`src/rtl/seg_scroll_display.sv`:
```
// Scrolling N_DIGITS-wide seven-segment window over a nibble ROM, with tick divider, run/pause and single-step.
// Optional decimal-point start marker enabled by defining SEG_DP_MARK_EN.
module seg_scroll_display #(
  parameter int          N_DIGITS = 4,
  parameter int          DEPTH    = 8,
  parameter int          DIV_MAX  = 25000000,
  parameter logic [63:0] ROM_INIT = 64'h0
) (
  input  logic                       clk,
  input  logic                       reset,
  input  logic                       run,
  input  logic                       dir,
  input  logic                       step,
  output logic [N_DIGITS*7-1:0]      seg,
  output logic [$clog2(DEPTH)-1:0]   pos,
  output logic                       tick
`ifdef SEG_DP_MARK_EN
  ,
  output logic [N_DIGITS-1:0]        dp
`endif
);

  localparam int PW = $clog2(DEPTH);
  localparam int CW = $clog2(DIV_MAX);
  localparam logic [CW-1:0] DIV_LAST = CW'(DIV_MAX - 1);
  localparam logic [PW-1:0] POS_LAST = PW'(DEPTH - 1);
  localparam logic [PW:0]   DEPTH_W  = (PW + 1)'(DEPTH);

  function automatic int off_mod(input int off);
    int r;
    r = off;
    for (int j = 0; j < 8; j++) begin
      if (r >= DEPTH) r = r - DEPTH;
    end
    return r;
  endfunction

  function automatic logic [6:0] hex7(input logic [3:0] v);
    logic [6:0] s;
    case (v)
      4'h0: s = 7'h40;
      4'h1: s = 7'h79;
      4'h2: s = 7'h24;
      4'h3: s = 7'h30;
      4'h4: s = 7'h19;
      4'h5: s = 7'h12;
      4'h6: s = 7'h02;
      4'h7: s = 7'h78;
      4'h8: s = 7'h00;
      4'h9: s = 7'h10;
      4'hA: s = 7'h08;
      4'hB: s = 7'h03;
      4'hC: s = 7'h46;
      4'hD: s = 7'h21;
      4'hE: s = 7'h06;
      default: s = 7'h0E;
    endcase
    return s;
  endfunction

  // Divider only runs while run=1; dropping run re-arms it from zero.
  logic [CW-1:0] div_cnt;

  always_ff @(posedge clk or negedge reset) begin
    if (!reset) begin
      div_cnt <= '0;
    end else if (!run || div_cnt == DIV_LAST) begin
      div_cnt <= '0;
    end else begin
      div_cnt <= div_cnt + CW'(1);
    end
  end

  assign tick = run && (div_cnt == DIV_LAST);

  logic step_meta, step_sync, step_prev;
  logic step_pulse, advance;

  always_ff @(posedge clk or negedge reset) begin
    if (!reset) begin
      step_meta <= 1'b0;
      step_sync <= 1'b0;
      step_prev <= 1'b0;
    end else begin
      step_meta <= step;
      step_sync <= step_meta;
      step_prev <= step_sync;
    end
  end

  assign step_pulse = step_sync && !step_prev;
  assign advance    = run ? tick : step_pulse;

  always_ff @(posedge clk or negedge reset) begin
    if (!reset) begin
      pos <= '0;
    end else if (advance) begin
      if (dir) pos <= (pos == '0) ? POS_LAST : pos - PW'(1);
      else     pos <= (pos == POS_LAST) ? '0 : pos + PW'(1);
    end
  end

  logic [3:0] rom [DEPTH];
  for (genvar k = 0; k < DEPTH; k++) begin : g_rom
    assign rom[k] = ROM_INIT[4*k +: 4];
  end

  logic [N_DIGITS*7-1:0] seg_nxt;
  logic [N_DIGITS-1:0]   dp_nxt;

  // Offsets are reduced at elaboration, so one conditional subtract keeps each address in range.
  for (genvar i = 0; i < N_DIGITS; i++) begin : g_digit
    localparam int OFF = off_mod(N_DIGITS - 1 - i);
    logic [PW:0] sum;
    logic [PW:0] addr;
    assign sum  = {1'b0, pos} + (PW + 1)'(OFF);
    assign addr = (sum >= DEPTH_W) ? sum - DEPTH_W : sum;
    assign seg_nxt[7*i +: 7] = hex7(rom[addr[PW-1:0]]);
    assign dp_nxt[i]         = (addr != '0);
  end

  always_ff @(posedge clk or negedge reset) begin
    if (!reset) begin
      seg <= '1;
    end else begin
      seg <= seg_nxt;
    end
  end

`ifdef SEG_DP_MARK_EN
  always_ff @(posedge clk or negedge reset) begin
    if (!reset) begin
      dp <= '1;
    end else begin
      dp <= dp_nxt;
    end
  end
`else
  logic dp_unused;
  assign dp_unused = ^dp_nxt;
`endif

endmodule

```
`config.mk`:
```
export PLATFORM = asap7
export DESIGN_NAME = seg_scroll_display
export DESIGN_NICKNAME = d
export VERILOG_FILES = /design/src/rtl/seg_scroll_display.sv
export SDC_FILE = /design/constraint.sdc
export NUM_CORES = 1
export LEC_CHECK = 0
export ABC_CLOCK_PERIOD_IN_PS = 480
export BUFFER_PORTS_ARGS = -buffer_cell BUFx2_ASAP7_75t_R
export CAP_MARGIN = 20
export CORE_ASPECT_RATIO = 1.2
export CORE_MARGIN = 1
export CORE_UTILIZATION = 28
export CORNER = WC
export CTS_BUF_LIST = BUFx4_ASAP7_75t_R BUFx8_ASAP7_75t_R
export DETAILED_ROUTE_END_ITERATION = 6
export HOLD_SLACK_MARGIN = 5.0
export PLACE_DENSITY = 0.47
export SLEW_MARGIN = 20
export SYNTH_ARGS = -nofsm -noshare
export SYNTH_HDL_FRONTEND = slang
export SYNTH_SLANG_ARGS = --single-unit
```
`constraint.sdc`:
```
# times in ps, capacitances in fF
create_clock -name clk -period 480 [get_ports clk]
set_clock_uncertainty 15 [all_clocks]
set_input_delay 48 -clock clk [delete_from_list [all_inputs] [get_ports clk]]
set_output_delay 48 -clock clk [all_outputs]
set_load 1 [all_outputs]
```
==> results of run 1 <==
timing repair:
action	4_1_cts	5_1_grt
endpoints found under the hold margin	21	0
hold buffers	8	0
pin swaps	6	4
endpoints found under the setup margin	1	5
resized for setup	1	1
setup buffers	5	3
per-stage QoR:
stage	worst slack [ps]	instances	area (sq um)	setup TNS, ps
2_1_floorplan	-5.48	215	27.6	-5.61
3_3_place_gp	6.70	317	31.6	0
3_5_place_dp	4.61	317	31.6	0
4_1_cts	-45.1	338	33.2	-45.1
5_1_grt	-57.6	341	33.5	-62.0
6_report	-42.5	341	33.5	-42.5
layout make-up:
type / instances / area, sq um / share of cell area
clock buffer: 5 / 0.510 / 0.0152
clock inverter: 3 / 0.219 / 0.00653
inverter: 11 / 0.481 / 0.0144
multi-input combinational: 104 / 10.9 / 0.327
sequential: 32 / 12.1 / 0.362
tap: 76 / 2.22 / 0.0662
tie: 37 / 1.62 / 0.0483
timing repair buffer: 73 / 5.35 / 0.160
worst paths after layout:
check | startpoint | endpoint | slack (ps) | depth (start not counted)
max | div_cnt[12] | tick | -42 | 6
min | reset | seg[25] | 5 | 4
max reg2reg | div_cnt[1] | div_cnt[21] | 10 | 6
min reg2reg | step_meta | step_sync | 52 | 1
max in group asynchronous | reset | div_cnt[16] | 348 | 5
min in group clk | run | div_cnt[3] | 19 | 3
per-layer routing:
| layer | up-vias | track usage | part of all wire |
|---|---|---|---|
| M7 | - | 0 | 0 |
| M6 | 0 | 0 | 0 |
| M5 | 0 | 0.0108 | 0.023 |
| M4 | 12 | 0.0199 | 0.090 |
| M3 | 71 | 0.0923 | 0.49 |
| M2 | 981 | 0.0989 | 0.39 |
| M1 | 722 | - | - |
critical path, delay by kind of cell (launching register included):
kind                   cells  cell delay, ps
flip-flops                 1             100
buffers and inverters      2              41
AND/OR/NAND/NOR            4             240
Yosys cell counts (all sizes together):
| cell type | instances | area [sq um] |
|---|---|---|
| TIEHI | 1 | 0.0437 |
| OR3 | 12 | 1.05 |
| TIELO | 1 | 0.0437 |
| AND4 | 3 | 0.306 |
| NOR3 | 3 | 0.481 |
| AND2 | 6 | 0.525 |
| NAND2 | 14 | 1.22 |
| XNOR2 | 2 | 0.321 |
| AOI21 | 3 | 0.350 |
| XOR2 | 3 | 0.481 |
| OA21 | 1 | 0.102 |
| NAND3 | 1 | 0.160 |
| INV | 11 | 0.481 |
| AO21 | 2 | 0.175 |
| AOI211 | 2 | 0.350 |
| OR4 | 8 | 0.831 |
| OA31 | 2 | 0.437 |
| OR2 | 7 | 0.642 |
| OAI21 | 8 | 0.933 |
| DFFASRHQN | 32 | 12.1 |
| NOR2 | 3 | 0.262 |
| BUF | 31 | 2.42 |
| OR5 | 6 | 0.700 |
| AND3 | 18 | 1.62 |
logic make-up after synthesis:
logic type	count (synthesis)	share of synthesized area
AOI/OAI and AO/OA	18	0.0900
xor gates and xnor gates	5	0.0308
buffers and inverters	42	0.111
DFF	32	0.465
other	2	0.00336
and+or+nand+nor	81	0.299
power groups by stage:
stage               Clock (mW)  Combinational [mW]  Sequential (mW)
global placement             0              0.0267           0.0462
floorplan                    0              0.0207           0.0461
finish                  0.0390              0.0277           0.0451
CTS                     0.0404              0.0276           0.0451
global route            0.0422              0.0296           0.0454
detailed placement           0              0.0266           0.0462
state kept, by name, summed over array words and instances (netlist names):
signal	count
pos	3
div_cnt	25
step_sync	1
step_meta	1
seg	1
step_prev	1
==> results.tsv, run 1 <==
metric	value	unit
cts bufs inserted	5	
CTS max path bufs	2	
TritonRoute pass-1 iters	2	
Final Cycle Share	1.09	
most frequent cells in the layout	BUFx2 (71), TIEHIx1 (36), DFFASRHQNx1 (32), AND3x1 (15), NAND2x1 (14)	
TritonCTS clock tree	built	
CTS H-tree depth	2	
DRT antenna net count	0	
Die Height	12.6	microns
largest fanout on the critical path	2	
clock network power share	0.349	
maximum VDD drop	1550	uV
area of the mapped netlist	26.1	sq um
synth unique cells	29	
Detailed Place HPWL	363	microns
Cell Chain, Critical Path	OR4x1 -> OR5x1 -> OR3x1 -> OR3x1 -> INVx1 -> BUFx3	
share of cells above drive strength 1	0.400	
Final Power	0.112	mW
Detailed Route WL	487	microns
M3 routed WL	241	microns
DR vias	1786	
net load switching power	0.0398	mW
Final Max Slew Viols	0	
commonest non-fill, non-tap cell in the layout	BUFx2	
WP data required	417	ps
combinational power share	0.248	
Slew Limit Headroom	0.383	
GR Util All Layers	0.0454	
CP arrival	459	ps
Diodes inserted	0	
DRC	0	
wl on M2	190	microns
status	complete, but fails checks	
Max Cap Violations	0	
Power Dens Cells	3340	mW/mm^2
Filler Cell Count	466	
leakage	321	nW
final net count	269	
CORE AREA	89.8	sq um
Initial Util	0.290	
CP Class	reg -> out	
number of global-route vias before repair	1723	
gpl congestion	0.504	
Root Buffer	BUFx4	
IO Pins	37	
Final Setup Violations	1	
1st-iter DRT viols	47	
Skew-Pair Late Insertion Delay	79	ps
routed vias/inst	5.24	
die area	136	sq um
# rows	38	
Post-Syn Instances	180	
hold slack	4.69	ps
Critical-path top delay cell	DFFASRHQNx1	
area growth from synthesis to layout	28.4	%
largest net degree at the start of global routing	25	
IO Port Bufs	32	
Fin. Hold Viols	0	
Mean Syn Cell Area	0.145	sq um
Worst Max-Slew Pin Slew	198	ps
worst hold path class	in -> async	
#FFs+latches synth	32	
Seq/Total Area, Yosys	0.465	
Fmax achieved	1910	MHz
Switching Share	0.356	
min Tclk post-route	522	ps
final worst setup slack	-42.5	ps
Seq pwr share	0.403	
average wire per standard cell	1.43	microns
wire length of the first global-routing pass	797	microns
Post-Route Utilization	0.373	
Syn. warnings	1	
wire length on M4	44	microns
Reg clk slew, reported paths	31	ps
Die W	10.8	microns
failing checks	negative setup slack	
Setup crit start kind	flop	
Pint	0.0717	mW
slowest stage delay, CP	100	ps
cell mode on critical path	OR3x1	
CP endpoint kind	primary output	
Num Clock Sinks	32	
total grt overflow	0	
RSZ-0062 raised after global routing	true	
Power figures use the tool's default switching activity.
==> inputs of run 2 (changes only) <==
- CORE_ASPECT_RATIO: 1.2 -> unset
==> results.tsv, run 2 (synthesis gave the netlist of run 1 again) <==
metric	value	unit	change
WP data required	417	ps	about the same
Final Max Slew Viols	0		unchanged
DRC	0		unchanged
Worst R2R Setup Slack	7	ps	was 10 ps
total grt overflow	0		unchanged
number of global-route vias before repair	1640		was 1723
CTS max path bufs	2		unchanged
CP Depth	6		unchanged
average wire per standard cell	1.45	microns	was 1.43 microns
share of cells above drive strength 1	0.388		was 0.400
reg2reg end	div_cnt[18]		was div_cnt[21]
gpl congestion	0.506		was 0.504
IO Pins	37		unchanged
Initial Util	0.287		was 0.290
Fmax achieved	1900	MHz	was 1910 MHz
Largest register FFs	25		unchanged
final worst setup slack	-47.1	ps	was -42.5 ps
RSZ-0062 raised after global routing	true		unchanged
maximum VDD drop	1150	uV	was 1550 uV
CP arrival	464	ps	was 459 ps
hold slack	9.34	ps	was 4.69 ps
fin area	33.0	sq um	was 33.5 sq um
worst hold path class	in -> async		unchanged
CP endpoint kind	primary output		unchanged
slowest stage delay, CP	105	ps	was 100 ps
DR vias	1769		was 1786
Buf+Inv Stages, Crit Path	2		unchanged
multi-input logic area	10.9	sq um	unchanged
reg-to-reg startpoint	div_cnt[1]		unchanged
Place WS	3.97	ps	was 4.61 ps
CP Class	reg -> out		unchanged
commonest non-fill, non-tap cell in the layout	BUFx2		unchanged
Critical-path top delay cell	DFFASRHQNx1		unchanged
1st-iter DRT viols	40		was 47
cts bufs inserted	5		unchanged
biggest regs	div_cnt x25, pos x3		unchanged
CTS H-tree depth	2		unchanged
Max Cap Violations	0		unchanged
Final Setup Violations	1		unchanged
Skew-Pair Late Insertion Delay	78	ps	was 79 ps
Top delay family on crit path	simple AND/OR/NAND/NOR gates		unchanged
Fin. Hold Viols	0		unchanged
Diodes inserted	0		unchanged
Die Height	11.6	microns	was 12.6 microns
largest net degree at the start of global routing	25		unchanged
area growth from synthesis to layout	26.4	%	was 28.4%
die area	136	sq um	about the same
largest fanout on the critical path	3		was 2
status	complete, but fails checks		unchanged
GR Util All Layers	0.0446		was 0.0454
Root Buffer	BUFx4		unchanged
Cell Chain, Critical Path	OR4x1 -> OR5x1 -> OR3x1 -> OR3x1 -> INVx1 -> BUFx3		unchanged
Placed Cells	307		was 317
CORE AREA	90.8	sq um	was 89.8 sq um
Slew Limit Headroom	0.378		was 0.383
register area	12.1	sq um	unchanged
# rows	35		was 38
Num Clock Sinks	32		unchanged
Biggest register	div_cnt		unchanged
cell mode on critical path	OR3x1		unchanged
Power Dens Cells	3400	mW/mm^2	was 3340 mW/mm^2
wire length of the first global-routing pass	772	microns	was 797 microns
most frequent cells in the layout	BUFx2 (66), TIEHIx1 (36), DFFASRHQNx1 (32), AND3x1 (15), NAND2x1 (14)		was BUFx2 (71), TIEHIx1 (36), DFFASRHQNx1 (32), AND3x1 (15), NAND2x1 (14)
routed vias/inst	5.36		was 5.24
min Tclk post-route	527	ps	was 522 ps
Register-to-Register Path Depth	6		unchanged
Post-Layout Cell Count	330		was 341
Final Cycle Share	1.10		was 1.09
DRT antenna net count	0		unchanged
Detailed Route WL	478	microns	was 487 microns
final net count	264		was 269
Die W	11.6	microns	was 10.8 microns
IO Port Bufs	32		unchanged
TritonRoute pass-1 iters	2		unchanged
Detailed Place HPWL	359	microns	was 363 microns
leakage	314	nW	was 321 nW
failing checks	negative setup slack		unchanged
Setup crit start kind	flop		unchanged
Area after DPL	31.1	sq um	was 31.6 sq um
Filler Cell Count	456		was 466
Worst Max-Slew Pin Slew	199	ps	was 198 ps
TritonCTS clock tree	built		unchanged
Reg clk slew, reported paths	31	ps	about the same
==> run 2: cell count changes in the layout (fill, tap and decap cells not counted), sizes merged <==
| cell | delta |
|---|---|
| INV | -1 |
| BUF | -4 |
==> run 2: worst max-delay path by stage <==
stage	endpoint	start
after floorplan	div_cnt[21]	div_cnt[1]
after global placement	pos[2]	div_cnt[13]
after detailed placement	div_cnt[21]	div_cnt[0]
after CTS	tick	div_cnt[11]
after global routing	tick	div_cnt[11]
final	tick	div_cnt[11]
==> run 2: layout make-up <==
cell class | count | share of cell area
clock buffer | 6 | 0.0186
clock inverter | 2 | 0.00398
inverter | 11 | 0.0146
multi-input combinational | 104 | 0.332
sequential | 32 | 0.368
tap | 70 | 0.0619
tie | 37 | 0.0491
timing repair buffer | 68 | 0.151
==> run 2: power breakdown <==
part           internal (mW)  total [mW]  leakage, nW  switching, mW
sequential            0.0415      0.0452         61.9        0.00364
clock                 0.0187      0.0396         11.7         0.0209
combinational         0.0133      0.0273          241         0.0138
total                 0.0734       0.112          314         0.0383
==> run 2: worst register-to-register path, stage delays in order (launching register included) <==
cell         delay [ps]
DFFASRHQNx1          99
OR5x1                85
BUFx3                38
OR4x2                69
OR3x1                66
NAND2x1              29
AND3x2               43
==> run 2: through the flow <==
step	TNS [ps]	power, mW	util
finish	-47.1	0.112	0.363
global route	-70.0	0.117	0.363
CTS	-56.6	0.113	0.360
detailed placement	0	0.0728	0.342
global placement	0	0.0727	0.342
floorplan	-5.61	0.0668	-
==> run 2: what timing repair did <==
item / 4_1_cts / 5_1_grt
hold buffers: 8 / 0
resized for setup: 1 / 1
endpoints found under the setup margin: 1 / 4
setup buffers: 4 / 3
pin swaps: 6 / 8
hold endpoints to repair: 24 / 0
==> run 2: metal layers <==
metal | global-route usage | wire length (microns) | vias up
M1 | - | - | 712
M2 | 0.101 | 196 | 990
M3 | 0.0863 | 233 | 56
M4 | 0.0189 | 39 | 11
M5 | 0.0122 | 8 | 0
M6 | 0 | 0 | 0
M7 | 0 | 0 | -
